## src/rtl/seg_reader.sv

```systemverilog
// Samples an active-low multiplexed seven-segment bus and decodes each stable glyph to a hex nibble per digit.
// Updates land on the edge that completes a STABLE_CYCLES run; events leave through a one-entry valid/ready buffer.
module seg_reader #(
  parameter int STABLE_CYCLES = 4
) (
  input  logic        clk,
  input  logic        reset,
  input  logic [6:0]  seg_n,
  input  logic [1:0]  dig_sel,
  output logic [15:0] digits,
  output logic [3:0]  dig_valid,
  output logic        upd_valid,
  input  logic        upd_ready,
  output logic [1:0]  upd_idx,
  output logic [3:0]  upd_val,
  output logic        upd_bad,
  output logic        err_illegal,
  output logic        err_overrun
);
  localparam logic [3:0] CNT_SAT = 4'(STABLE_CYCLES);
  localparam logic [3:0] CNT_ACC = 4'(STABLE_CYCLES - 1);

  logic [8:0]  prev_q, prev_d;
  logic        prev_vld_q, prev_vld_d;
  logic [3:0]  cnt_q, cnt_d;
  logic [15:0] digits_q, digits_d;
  logic [3:0]  dig_valid_q, dig_valid_d;
  logic        upd_valid_q, upd_valid_d;
  logic [1:0]  upd_idx_q, upd_idx_d;
  logic [3:0]  upd_val_q, upd_val_d;
  logic        upd_bad_q, upd_bad_d;
  logic        err_illegal_q, err_illegal_d;
  logic        err_overrun_q, err_overrun_d;

  logic [8:0]  samp;
  logic        same, accept, glyph_legal, glyph_blank, ev_gen, ev_load;
  logic [3:0]  glyph_val;

  always_comb begin
    glyph_legal = 1'b1;
    glyph_blank = 1'b0;
    glyph_val   = 4'h0;
    case (seg_n)
      7'h40: glyph_val = 4'h0;
      7'h79: glyph_val = 4'h1;
      7'h24: glyph_val = 4'h2;
      7'h30: glyph_val = 4'h3;
      7'h19: glyph_val = 4'h4;
      7'h12: glyph_val = 4'h5;
      7'h02: glyph_val = 4'h6;
      7'h78: glyph_val = 4'h7;
      7'h00: glyph_val = 4'h8;
      7'h18: glyph_val = 4'h9;
      7'h08: glyph_val = 4'hA;
      7'h03: glyph_val = 4'hB;
      7'h46: glyph_val = 4'hC;
      7'h21: glyph_val = 4'hD;
      7'h06: glyph_val = 4'hE;
      7'h0E: glyph_val = 4'hF;
      7'h7F: begin glyph_legal = 1'b0; glyph_blank = 1'b1; end
      default: glyph_legal = 1'b0;
    endcase
  end

  always_comb begin
    samp = {dig_sel, seg_n};
    // prev_vld_q stands in for the 0x1FF sentinel, which would otherwise alias digit 3 showing blank
    same       = prev_vld_q && (samp == prev_q);
    prev_d     = samp;
    prev_vld_d = 1'b1;
    cnt_d      = same ? ((cnt_q == CNT_SAT) ? CNT_SAT : cnt_q + 4'd1) : 4'd1;
    accept     = same && (cnt_q == CNT_ACC);

    digits_d      = digits_q;
    dig_valid_d   = dig_valid_q;
    err_illegal_d = err_illegal_q;
    err_overrun_d = err_overrun_q;
    if (accept) begin
      dig_valid_d[dig_sel] = glyph_legal;
      if (glyph_legal) digits_d[{dig_sel, 2'b00} +: 4] = glyph_val;
      if (!glyph_legal && !glyph_blank) err_illegal_d = 1'b1;
    end

    ev_gen  = accept && !glyph_blank;
    ev_load = ev_gen && (!upd_valid_q || upd_ready);
    if (ev_gen && !ev_load) err_overrun_d = 1'b1;

    upd_valid_d = upd_valid_q && !upd_ready;
    upd_idx_d   = upd_idx_q;
    upd_val_d   = upd_val_q;
    upd_bad_d   = upd_bad_q;
    if (ev_load) begin
      upd_valid_d = 1'b1;
      upd_idx_d   = dig_sel;
      upd_val_d   = glyph_legal ? glyph_val : 4'h0;
      upd_bad_d   = !glyph_legal;
    end
  end

  always_ff @(posedge clk or posedge reset) begin
    if (reset) begin
      prev_q        <= 9'h1FF;
      prev_vld_q    <= 1'b0;
      cnt_q         <= 4'd0;
      digits_q      <= 16'h0;
      dig_valid_q   <= 4'h0;
      upd_valid_q   <= 1'b0;
      upd_idx_q     <= 2'd0;
      upd_val_q     <= 4'h0;
      upd_bad_q     <= 1'b0;
      err_illegal_q <= 1'b0;
      err_overrun_q <= 1'b0;
    end else begin
      prev_q        <= prev_d;
      prev_vld_q    <= prev_vld_d;
      cnt_q         <= cnt_d;
      digits_q      <= digits_d;
      dig_valid_q   <= dig_valid_d;
      upd_valid_q   <= upd_valid_d;
      upd_idx_q     <= upd_idx_d;
      upd_val_q     <= upd_val_d;
      upd_bad_q     <= upd_bad_d;
      err_illegal_q <= err_illegal_d;
      err_overrun_q <= err_overrun_d;
    end
  end

  assign digits      = digits_q;
  assign dig_valid   = dig_valid_q;
  assign upd_valid   = upd_valid_q;
  assign upd_idx     = upd_idx_q;
  assign upd_val     = upd_val_q;
  assign upd_bad     = upd_bad_q;
  assign err_illegal = err_illegal_q;
  assign err_overrun = err_overrun_q;
endmodule

```

## config.mk

```make
export PLATFORM = ihp-sg13g2
export DESIGN_NAME = seg_reader
export DESIGN_NICKNAME = d
export VERILOG_FILES = /design/src/rtl/seg_reader.sv
export SDC_FILE = /design/constraint.sdc
export NUM_CORES = 1
export LEC_CHECK = 0
export BUFFER_PORTS_ARGS = -buffer_cell sg13g2_buf_4
export CORE_ASPECT_RATIO = 2
export CORE_MARGIN = 20
export CORE_UTILIZATION = 50
export CTS_BUF_LIST = sg13g2_buf_4 sg13g2_buf_8
export CTS_CLUSTER_SIZE = 5
export DETAILED_ROUTE_END_ITERATION = 6
export GPL_ROUTABILITY_DRIVEN = 0
export PLACE_DENSITY = 0.77
export SLEW_MARGIN = 20
export SYNTH_ARGS = -nofsm -noshare
export SYNTH_HDL_FRONTEND = slang
export SYNTH_SLANG_ARGS = --single-unit
```

## constraint.sdc

```tcl
create_clock -name clk -period 1.65 [get_ports clk]
set_input_delay 0 -clock clk [delete_from_list [all_inputs] [get_ports clk]]
set_output_delay 0 -clock clk [all_outputs]
set_load 0.02 [all_outputs]
```

# Yosys cells after proc, flatten, opt, wreduce, memory -nomap -nowiden
# Index checks and enable logic that the tools add are counted.
# op_classes
add_sub_neg	2
order_cmp	2
eq_ne	19
n_shift	2
muxes	11
reduce_logical	18
# op_table
cell	count
4-bit case mux with 15 select lines	1
7-bit == test (second input constant)	5
7-bit by 5-bit == test with 1-bit output (second input constant)	3
7-bit by 6-bit == test with 1-bit output (second input constant)	3
16-bit bitwise mux	1
16-bit OR reduction	1
4-bit by 6-bit variable shift with 16-bit output (first input constant)	1
4-bit by 6-bit variable part select with 16-bit output	1
7-bit by 2-bit == test with 1-bit output (second input constant)	2
7-bit by 4-bit == test with 1-bit output (second input constant)	2
4-bit two-way mux	3
9-bit == test	1
1-bit logical AND	8
7-bit by 3-bit == test with 1-bit output (second input constant)	1
7-bit zero test	1
4-bit negation with 6-bit output	1
1-bit zero test	5
4-bit by 1-bit adder with 4-bit output (second input constant)	1
4-bit bitwise mux	1
4-bit by 2-bit == test with 1-bit output (second input constant)	1
4-bit by 3-bit == test with 1-bit output (second input constant)	1
1-bit two-way mux	4
2-bit AND reduction	2
2-bit by 3-bit less-than comparator with 1-bit output (second input constant)	1
other kinds (3)	3
# word_totals
regBits	44
output_inout_bits	30

# Longest topological paths before layout
# Gate-level depths: netlist of the first run.
# depth
ltp_word	7
mapped_depth	8
ltp_nobuf	6

# Worst setup path before layout of the first run
# No wires, ideal clock.
# synth_path
path_type	register to register
from	register prev_q[8]
to	register digits_q[14], in the netlist digits[14]
setup_ns	0.123
arrival_time_ns	1.134
required_time_ns	1.527
path_slack_ns	0.393
stages_incl_launch_ff	8
n_path_buf	1
path_cell_list	dfrbpq_1 -> xor2_1 -> and4_1 -> nand4_1 -> buf_4 -> or4_1 -> a21oi_2 -> mux2_1
# synth_via
elab_chain_len	4
# synth_lines
item	line	text
from (decl)	23	logic [8:0] prev_q, prev_d;
from (signal assigned)	114	prev_q <= prev_d;
9-bit == test	68	same = prev_vld_q && (samp == prev_q);
1-bit logical AND	68	
1-bit logical AND	72	accept = same && (cnt_q == CNT_ACC);
2-bit AND reduction (no line)	n/a	
to (signal assigned)	117	digits_q <= digits_d;
to (decl)	26	logic [15:0] digits_q, digits_d;
# No other way between the ends.
# A chain may end at the register's enable or synchronous reset.

# Final worst setup path of the first run
# layout_path
from	input seg_n[2]
to	register digits_q[10], in the netlist digits[10]
# layout_via
elab_chain_len	4
elab_cells_between_ends	25
cone_classes	eq/ne (16); shift (1); mux (3); reduce/logical (5)
# layout_lines
item	line	text
from (decl)	8	input logic [6:0] seg_n,
7-bit by 4-bit == test with 1-bit output, or another cell as far along	43	case (seg_n)
4-bit case mux with 15 select lines, or another cell as far along	43	
4-bit by 6-bit variable part select with 16-bit output, or another cell as far along	80	if (glyph_legal) digits_d[{dig_sel, 2'b00} +: 4] = glyph_val;
16-bit bitwise mux / 2-bit AND reduction (equally long branches)	n/a	
# Several ways; a longest one is shown, not always the timed one.

==> results of run 1 <==
repair_timing:
item,CTS,global route
hold endpoints to repair,7,0
setup buffers,0,3
endpoints found under the setup margin,0,7
hold buffers,7,0
per-stage QoR:
stage	util (%)	instances	instance area, µm²	hold slack, ns	power, mW
after floorplan	-	208	3988	0.06874	1.524
after global placement	60.28	256	4585	0.1819	1.561
after detailed placement	60.28	256	4585	0.1829	1.563
after CTS	63.79	276	4852	0.007196	1.995
after global routing	64.19	279	4883	0.006891	2.043
final	64.19	279	4883	0.01741	1.982
registers in the layout, summed over array words and instances, names as in the netlist:
signal	count
prev_vld_q	1
upd_idx	2
digits	16
upd_bad	1
upd_valid	1
upd_val	4
err_overrun	1
cnt_q	4
prev_q	9
err_illegal	1
dig_valid	4
cell families (layout without fill, tap and decap cells):
kind of cell | Yosys count | count (layout) | share of synthesized area, %
buf+inv | 25 | 96 | 5.278
other cells | 1 | 1 | 0.1820
xor+xnor | 14 | 14 | 5.096
simple gates | 75 | 75 | 18.34
compound gates | 29 | 29 | 7.960
flops | 44 | 44 | 54.05
mux | 20 | 20 | 9.099
layout make-up:
cell class	count	share of cell area (%)
Timing Repair Buffer	70	18.06
Clock buffer	9	2.676
Clock inverter	4	0.4459
Sequential cell	44	44.15
Multi-Input combinational cell	138	33.07
Inverter	13	1.449
Tie cell	1	0.1486
worst register-to-register path: stages, from the launching register on:
cell	delay, ns
dfrbpq_1	0.18
xor2_1	0.13
and4_1	0.18
nand4_1	0.24
or4_1	0.26
a21oi_2	0.16
mux2_1	0.20
synth_stat cells (2+ instances only):
library cell and instances:
dfrbpq_1 44, mux2_1 20, nand2_1 14, o21ai_1 14, inv_1 13, xor2_1 11
nand3_1 9, nor2_1 9, buf_2 8, nor4_1 8, nor3_1 7, nand2b_1 6
a21o_1 5, and2_1 4, a21oi_2 3, a221oi_1 3, buf_4 3, nand4_1 3
or4_1 3, xnor2_1 3, a21oi_1 2, a22oi_1 2, and3_1 2, and4_1 2
or3_1 2
power by group through the flow:
stage                     registers (mW)  clock network, mW  logic (mW)
after global routing                1.43              0.475       0.138
after detailed placement            1.45                  0       0.115
final                               1.43              0.424       0.126
after CTS                           1.43              0.439       0.126
after floorplan                     1.45                  0      0.0757
after global placement              1.45                  0       0.114
how the worst max path moves through the flow:
stage,startpoint,to,slack [ns],cells past startpoint
floorplan,prev_q[8],digits[14],0.39,7
global placement,seg_n[2],digits[1],0.20,7
detailed placement,cnt_q[0],upd_idx[0],0.18,7
CTS,seg_n[2],digits[1],0.09,8
global route,seg_n[2],digits[10],0.05,8
finish,seg_n[2],digits[10],0.11,8
layer usage:
layer / vias to the layer above / GRT usage [%] / wire [µm]
Metal5: - / 0 / 0
Metal4: 0 / 0.2517 / 236
Metal3: 38 / 7.406 / 2476
Metal2: 758 / 19.50 / 4671
Metal1: 903 / - / -
placed cells by master (no fill, tap or decap), drive strengths merged, types with 2 or more instances in the layout:
master       count
a21o             5
a21oi            5
a221oi           3
a22oi            2
and2             4
and3             2
and4             2
buf             72
dfrbpq          44
dlygate4sd3      7
inv             17
mux2            20
nand2           14
nand2b           6
nand3            9
nand4            3
nor2             9
nor3             8
nor4             9
o21ai           14
or3              3
or4              3
xnor2            3
xor2            11
==> metrics.md, run 1 <==
| Metric | Value |
|---|---|
| FILL cells | 370 |
| Number of nets in the layout | 289 |
| P_leak | 203.6 nW |
| Slack of the critical path | 0.1084 ns |
| Critical path's top delay family | buffers and inverters |
| Die ar. | 17,150 µm² |
| Number of global-route vias before repair | 1,704 |
| Port Buffers | 41 |
| Max-fanout violation count | 0 |
| Warnings, synthesis | 1 |
| Clk Latency, worst-skew pair | 0.22 ns |
| CP peak stage delay | 0.36 ns |
| First drt pass iteration count | 4 |
| Number of antenna diodes | 0 |
| Critical-path maximum fanout | 8 |
| RSZ-0062 raised after global routing | no |
| Area growth from synthesis to layout | 22.43% |
| Post-route ant nets | 0 |
| Worst-path clk slew | 0.04 ns |
| Gate power share | 6.4% |
| Synth area leaders | dfrbpq_1 54%, mux2_1 9.1%, xor2_1 4.0% |
| Worst r2r src | prev_q[7] |
| Initial Util | 52.43% |
| Clock root buffer | buf_4 |
| H-tree levels | 3 |
| Share of post-route cells with drive strength above 1 | 21.86% |
| # Max-Cap Violations | 0 |
| Switching Share | 14.81% |
| Tap cells | 0 |
| Hold EP | upd_valid |
| Sequential group share of total power | 72.2% |
| Critical path class | input pin to flop |
| Critical path buffers and inverters | 3 |
| Final Hold Viols | 0 |
| DRC errors left | 0 |
| Post-synthesis sequential area ratio | 54.05% |
| Syn_area_per_cell | 19.17 µm² |
| Minimum clock period after layout | 1.542 ns |
| Worst-case clock skew | 0.003553 ns |
| HPWL Detailed | 6.040 mm |
| Die H | 166.3 µm |
| Main synth FF type | dfrbpq_1 |
| First-pass GRT wire length | 11.72 mm |
| Register bit total from synthesis | 44 |
| Vias per cell | 6.090 |
| GR Overflow Total | 0 |
| Hold Path Depth | 3 |
| R2R depth | 6 |
| R2r setup slk | 0.18 ns |
| CTS tree | built |
| Drt wl/cell | 26.46 µm |
| Fin. max-slew vios | 0 |
| Status | finished, final reports clean |
| Critical Path End Type | flop |
| Post-synthesis net count | 220 |
| Multi-input gate area | 1615 µm² |
| Fin crit share | 93.43% |
| CTS resizes | 0 |
| Crit path cell chain | dlygate4sd3_1, buf_4, buf_1, nor4_1, a221oi_1, and3_1, a21oi_2, mux2_1 |
| Initial antenna violation count | 0 |
| Post-synthesis cell area | 3988 µm² |
| Pin count of the biggest net entering global routing | 9 |
| Boundary pin count | 42 |
| Max Buffers Root-to-Sink | 2 |
| CP arrival | 1.64 ns |
| All-Layer GR Usage | 6.385% |
| Cell area power density | 405.8 nW/µm² |
| Chip Width | 103.2 µm |
| Cell taking the most area after synthesis | dfrbpq_1 |
| Critical-path top delay cell | dlygate4sd3_1 |
| Fmax | 648.7 MHz |
| Total Neg Setup Slack | 0 ns |
| Worst rel slew slack | 84.78% |
| TritonCTS Buffers | 9 |
| Drt total wl | 7.383 mm |
| Place WS | 0.1799 ns |
| DR vias | 1,699 |
| Library cells used by synthesis | 33 |
| Setup crit start kind | input pin |
| R2R Path End | digits[10] |
| Origin of the worst min-delay path | upd_ready |
| Mapped Cells | 208 |
| # clock sinks | 44 |
| Final setup vio count | 0 |
| Reg area | 2156 µm² |
| Int Pwr | 1.688 mW |
| CP Data Required Time | 1.75 ns |
| Initial DRC Count | 97 |
| Worst slew pin tran | 0.3817 ns |
| HP Class | input pin to flop |
| Num rows | 32 |
| CORE AREA | 7606 µm² |
| Switch Pwr | 0.2935 mW |
| Clock share of power | 21.4% |
| Post-synth top area share | 54.05% |
| Worst IR Drop VDD | 0.002781 V |
No activity file was read; power rests on OpenSTA's default activity.
==> inputs of run 2 (changes only) <==
PLACE_DENSITY = 0.85   (was 0.77)
==> metrics.md, run 2 (synthesis gave the netlist of run 1 again) <==
| Metric | Value |
|---|---|
| Critical path buffers and inverters | 3 (unchanged) |
| Boundary pin count | 42 (unchanged) |
| P_leak | 204.0 nW (+0.19%) |
| Critical Path End Type | flop |
| Most common cell after layout, fill and taps aside | buf_4 |
| Drt total wl | 7.650 mm (+3.6%) |
| Initial Util | 52.43% (unchanged) |
| # clock sinks | 44 (unchanged) |
| CP Data Required Time | 1.75 ns (about the same) |
| Initial antenna violation count | 0 (unchanged) |
| Critical path's top delay family | buffers and inverters |
| Setup crit start kind | input pin |
| CP peak stage delay | 0.36 ns (about the same) |
| Total Neg Setup Slack | 0 ns (unchanged) |
| Largest register FFs | 16 (unchanged) |
| First-pass GRT wire length | 12.14 mm (+3.6%) |
| Fmax | 652.8 MHz (+0.64%) |
| Final setup vio count | 0 (unchanged) |
| Max Buffers Root-to-Sink | 2 (unchanged) |
| Pin count of the biggest net entering global routing | 9 (unchanged) |
| Chip Width | 103.2 µm (unchanged) |
| Worst rel slew slack | 84.16% (-0.62 points) |
| Clock root buffer | buf_4 |
| GR Overflow Total | 0 (unchanged) |
| H-tree levels | 3 (unchanged) |
| Worst-path clk slew | 0.04 ns (about the same) |
| Worst IR Drop VDD | 0.001888 V (-32%) |
| Number of antenna diodes | 0 (unchanged) |
| Max-fanout violation count | 0 (unchanged) |
| Fin crit share | 92.84% (-0.59 points) |
| Port Buffers | 41 (unchanged) |
| Final Hold Viols | 0 (unchanged) |
| All-Layer GR Usage | 6.680% (+0.30 points) |
| Num rows | 32 (unchanged) |
| DR vias | 1,796 (+5.7%) |
| Vias per cell | 6.414 (+5.3%) |
| Status | finished, final reports clean |
| DRC errors left | 0 (unchanged) |
| Critical-path top delay cell | dlygate4sd3_1 |
| WHS | 0.04047 ns (+0.02306 ns) |
| Overall Power | 1.990 mW (+0.45%) |
| Critical path class | input pin to flop |
| CORE AREA | 7606 µm² (unchanged) |
| Minimum clock period after layout | 1.532 ns (-0.009762 ns) |
| CTS tree | built |
| HPWL Detailed | 6.028 mm (-0.20%) |
| Worst slew pin tran | 0.3972 ns (+0.01551 ns) |
| HP Class | input pin to flop |
| Die H | 166.3 µm (unchanged) |
| Clk Latency, worst-skew pair | 0.22 ns (about the same) |
| Area growth from synthesis to layout | 22.52% (about the same) |
| CP arrival | 1.63 ns (about the same) |
| Crit path cell chain | dlygate4sd3_1, buf_4, buf_1, nor4_1, a221oi_1, and3_1, a21oi_2, mux2_1 |
| # Max-Cap Violations | 0 (unchanged) |
| Number of nets in the layout | 290 (+0.35%) |
| Tap cells | 0 (unchanged) |
| Final core occ | 64.24% (about the same) |
| Fin. max-slew vios | 0 (unchanged) |
| Die ar. | 17,150 µm² (unchanged) |
| Share of post-route cells with drive strength above 1 | 21.07% (-0.79 points) |
| TritonCTS Buffers | 9 (unchanged) |
| Post-route ant nets | 0 (unchanged) |
| RSZ-0062 raised after global routing | no |
| Critical-path maximum fanout | 8 (unchanged) |
| First drt pass iteration count | 4 (unchanged) |
| Number of global-route vias before repair | 1,726 (+1.3%) |
| Initial DRC Count | 131 (+35%) |
| Drt wl/cell | 27.32 µm (+3.2%) |
| Cell area power density | 407.4 nW/µm² (+0.38%) |
| Commonest non-fill, non-tap cells in the layout | 51 x buf_4, 44 x dfrbpq_1, 21 x buf_1 |
| Worst-case clock skew | 0.006346 ns (+0.002793 ns) |
==> run 2: changes by cell type in the layout (fill, tap and decap cells not counted), sizes merged <==
cell / before / now
buf: 72 / 73
==> run 2: area by class of cell <==
cell class	count	area, µm²
Inverter	13	70.76
Multi-Input combinational cell	138	1615
Fill cell	371	2720
Sequential cell	44	2156
Clock inverter	4	21.77
Clock buffer	9	130.6
Tie cell	1	7.258
Timing Repair Buffer	71	885.4
==> run 2: stage by stage <==
stage | setup WS [ns] | std cells | area [µm²]
2_1_floorplan | 0.3929 | 208 | 3988
3_5_place_dp | 0.1638 | 258 | 4598
3_3_place_gp | 0.1805 | 258 | 4598
5_1_grt | 0.001805 | 280 | 4886
4_1_cts | 0.1338 | 278 | 4864
6_report | 0.1182 | 280 | 4886
==> run 2: path summary, 6_finish.rpt <==
path | startpoint | end | slack [ns] | cells after the start
min in group asynchronous | reset | digits[1] | 0.08 | 2
max in group asynchronous | reset | upd_val[1] | 1.05 | 4
setup reg to reg | prev_q[8] | digits[6] | 0.17 | 6
hold reg to reg | err_overrun | err_overrun | 0.29 | 2
setup / recovery | seg_n[2] | digits[6] | 0.12 | 8
hold / removal | upd_ready | upd_valid | 0.04 | 3
==> run 2: report_power, final <==
part	switching (mW)	total, mW	internal (mW)
logic	0.0737	0.126	0.0527
registers	0.00304	1.43	1.43
clock network	0.226	0.434	0.208
total	0.303	1.99	1.69
==> run 2: per-layer routing <==
layer	up-vias	track usage, %	routed length, µm
Metal5	-	0	0
Metal3	68	7.385	2519
Metal4	0	0.2517	645
Metal1	906	-	-
Metal2	822	20.90	4485
==> run 2: worst min-delay path, delay by kind of cell <==
| kind | cells | cell delay (ns) |
|---|---|---|
| and+or+nand+nor | 2 | 0.17 |
| buffers and inverters | 1 | 0.06 |
==> run 2: repair_timing <==
item | CTS | global route
setup endpoints to repair | 0 | 1
hold endpoints to repair | 7 | 0
setup buffers | 0 | 2
hold buffers | 7 | 0
resized for setup | 0 | 0
==> inputs of run 3 (changes only) <==
ABC_AREA = 1   (was not set)
CORE_UTILIZATION = 24   (was 50)
PLACE_DENSITY = 0.51   (was 0.85)
==> metrics.md, run 3 <==
| Metric | Value |
|---|---|
| Status | finished, final reports clean |
| Initial antenna violation count | 0 (unchanged) |
| Warnings, synthesis | 1 (unchanged) |
| CP Data Required Time | 1.71 ns (-0.04 ns) |
| Cell total after placement | 342 (+33%) |
| Final core occ | 30.54% (-34 points) |
| Post-synth top area share | 51.38% (-2.7 points) |
| Final setup vio count | 0 (unchanged) |
| TritonCTS Buffers | 9 (unchanged) |
| Cell area power density | 433.7 nW/µm² (+6.5%) |
| Port Buffers | 41 (unchanged) |
| CP peak stage delay | 0.35 ns (about the same) |
| Worst IR Drop VDD | 0.002031 V (+7.5%) |
| Drt total wl | 9.317 mm (+22%) |
| Metal4 routed WL | 364 µm (-44%) |
| HPWL Detailed | 7.625 mm (+26%) |
| First drt pass iteration count | 4 (unchanged) |
| Clock share of power | 30.6% (+8.8 points) |
| Largest register FFs | 16 (unchanged) |
| Crit path cell chain | dlygate4sd3_1, buf_4, inv_2, nand2b_1, nand2_1, nor2_1, nand2_1, nor4_2, nand2_1, nand2_1, nand2_1 |
| Initial DRC Count | 74 (-44%) |
| Critical Path End Type | flop |
| Vias per cell | 5.658 (-12%) |
| Post-synthesis sequential area ratio | 51.38% (-2.7 points) |
| Boundary pin count | 42 (unchanged) |
| Chip Width | 133.5 µm (+29%) |
| Final Hold Viols | 0 (unchanged) |
| Top post-synthesis cells by count | 98 x nand2_1, 44 x dfrbpq_1, 35 x nor2_1 |
| Worst-path clk slew | 0.03 ns (about the same) |
| Fin. max-slew vios | 0 (unchanged) |
| Num rows | 48 (+50%) |
| Cell taking the most area after synthesis | dfrbpq_1 |
| DR vias | 2,037 (+13%) |
| GR Overflow Total | 0 (unchanged) |
| Most common cell type on the critical path | nand2_1 |
| First-pass GRT wire length | 14.54 mm (+20%) |
| Share of post-route cells with drive strength above 1 | 18.61% (-2.5 points) |
| Setup crit start kind | input pin |
| Critical-path top delay cell | dlygate4sd3_1 |
| Clock root buffer | buf_8 |
| # clock sinks | 44 (unchanged) |
| Number of nets in the layout | 370 (+28%) |
| Worst rel slew slack | 84.72% (+0.57 points) |
| CTS tree | built |
| Commonest non-fill, non-tap cells in the layout | 98 x nand2_1, 44 x dfrbpq_1, 41 x buf_4 |
| Drt wl/cell | 25.88 µm (-5.3%) |
| Sequential group share of total power | 63.9% (-8.0 points) |
| DRC errors left | 0 (unchanged) |
| Post-route ant nets | 0 (unchanged) |
| Fin crit share | 90.93% (-1.9 points) |
| Most common cell in the netlist | nand2_1 |
| Max Buffers Root-to-Sink | 2 (unchanged) |
| Int Pwr | 1.878 mW (+11%) |
| Switching Share | 16.06% (+0.85 points) |
| Worst-case clock skew | 0.003026 ns (-0.003320 ns) |
| HP Class | input pin to flop |
| Syn_area_per_cell | 14.52 µm² (-24%) |
| CORE AREA | 16,900 µm² (+120%) |
| H-tree levels | 3 (unchanged) |
| Synth area leaders | dfrbpq_1 51%, nand2_1 17%, nor2_1 6.1% |
| Die ar. | 30,300 µm² (+77%) |
| Most common cell after layout, fill and taps aside | nand2_1 |
| Clk Latency, worst-skew pair | 0.18 ns (-0.04 ns) |
| Tap cells | 0 (unchanged) |
| Pin count of the biggest net entering global routing | 9 (unchanged) |
| CTS resizes | 0 (unchanged) |
| Post-synthesis cell area | 4195 µm² (+5.2%) |
| Total Neg Setup Slack | 0 ns (unchanged) |
| Fmax | 666.5 MHz (+2.1%) |
| Library cells used by synthesis | 25 (-24%) |
| Metal2 wire length | 5.428 mm (+21%) |
| # Max-Cap Violations | 0 (unchanged) |
| Number of global-route vias before repair | 2,129 (+23%) |
| Critical-path maximum fanout | 7 (-1) |
| Initial Util | 24.83% (-28 points) |
| Top layer in use | Metal4 |
| P_leak | 751.2 nW (+270%) |
| Switch Pwr | 0.3594 mW (+19%) |
| Minimum clock period after layout | 1.500 ns (-0.03155 ns) |
| FILL cells | 1,185 (+220%) |
| Worst slew pin tran | 0.3830 ns (-0.01419 ns) |
| All-Layer GR Usage | 4.556% (-2.1 points) |
| Critical path class | input pin to flop |
| Post-synthesis net count | 301 (+37%) |
| RSZ-0062 raised after global routing | no |
| CP arrival | 1.56 ns (-0.07 ns) |
| Max-fanout violation count | 0 (unchanged) |
| Main synth FF type | dfrbpq_1 |
| Gate power share | 5.5% (-0.9 points) |
| Area growth from synthesis to layout | 23.01% |
| Metal3 WL | 3.524 mm (+40%) |
| Number of antenna diodes | 0 (unchanged) |
| Post-Layout Cell Count | 360 (+29%) |
| Register bit total from synthesis | 44 (unchanged) |
| Mapped Cells | 289 (+39%) |
| Die H | 227.0 µm (+36%) |
[run 3: changes by cell type in the layout (fill, tap and decap cells not counted), moves of 9 or more]
cell     before  now
buf_4        51   41
buf_8         0    9
inv_1        17   28
mux2_1       20    0
nand2_1      14   98
nand3_1       9   28
nor2_1        9   35
xor2_1       11    2
[run 3: layout make-up]
cell class                 instances  area, µm²  area share (%)
sequential                        44       2156           41.77
multi-input combinational        215       1842           35.69
timing repair buffer              61      772.9           14.98
clock buffer                       9      212.3           4.114
inverter                          26      148.8           2.883
clock inverter                     4      21.77          0.4219
tie                                1      7.258          0.1406
[run 3: through the flow]
step	hold slack, ns	setup WS (ns)	power, mW	area [µm²]
after floorplan	0.05277	0.4106	1.512	4195
after global placement	0.1748	0.3017	1.562	4863
after detailed placement	0.1749	0.2590	1.563	4863
after CTS	0.009288	0.08756	2.260	5146
after global routing	0.01423	0.02650	2.314	5160
final	0.01373	0.1497	2.238	5160
[run 3: repair_timing]
action | CTS | global route
setup endpoints to repair | 0 | 6
endpoints found under the hold margin | 3 | 0
hold buffers | 3 | 0
setup buffers | 0 | 2
[run 3: cells by family (layout without fill, tap and decap cells)]
| logic type | Yosys count | after routing | share of synthesized area, % |
|---|---|---|---|
| and+or+nand+nor | 192 | 192 | 37.93 |
| DFF | 44 | 44 | 51.38 |
| buffers and inverters | 29 | 100 | 4.542 |
| AOI/OAI and AO/OA | 16 | 16 | 3.547 |
| xor gates and xnor gates | 7 | 7 | 2.422 |
| other | 1 | 1 | 0.1730 |
[run 3: worst max-delay path, delay by kind of cell]
family | cells | cell delay, ns
simple gates | 8 | 1.04
buf+inv | 3 | 0.51
[run 3: final timing paths]
| path | from | to | slack (ns) | cells after the start |
|---|---|---|---|---|
| setup / recovery | seg_n[5] | digits[1] | 0.15 | 11 |
| hold / removal | dig_sel[1] | prev_q[8] | 0.01 | 2 |
| setup reg to reg | cnt_q[0] | digits[1] | 0.25 | 7 |
| hold reg to reg | err_overrun | err_overrun | 0.29 | 1 |
| max in group asynchronous | reset | err_illegal | 0.97 | 4 |
| min in group asynchronous | reset | prev_q[7] | 0.13 | 2 |
[run 3: metal layers]
layer   vias up  GRT usage (%)
Metal1     1097              -
Metal2      890          13.33
Metal3       50          5.846
Metal4        0              0
Metal5        -              0
[run 3: power groups by stage]
stage,sequential (mW),combinational [mW],clock (mW)
2_1_floorplan,1.44,0.0694,0
3_3_place_gp,1.44,0.119,0
3_5_place_dp,1.44,0.120,0
4_1_cts,1.43,0.125,0.705
5_1_grt,1.43,0.140,0.744
6_report,1.43,0.124,0.684
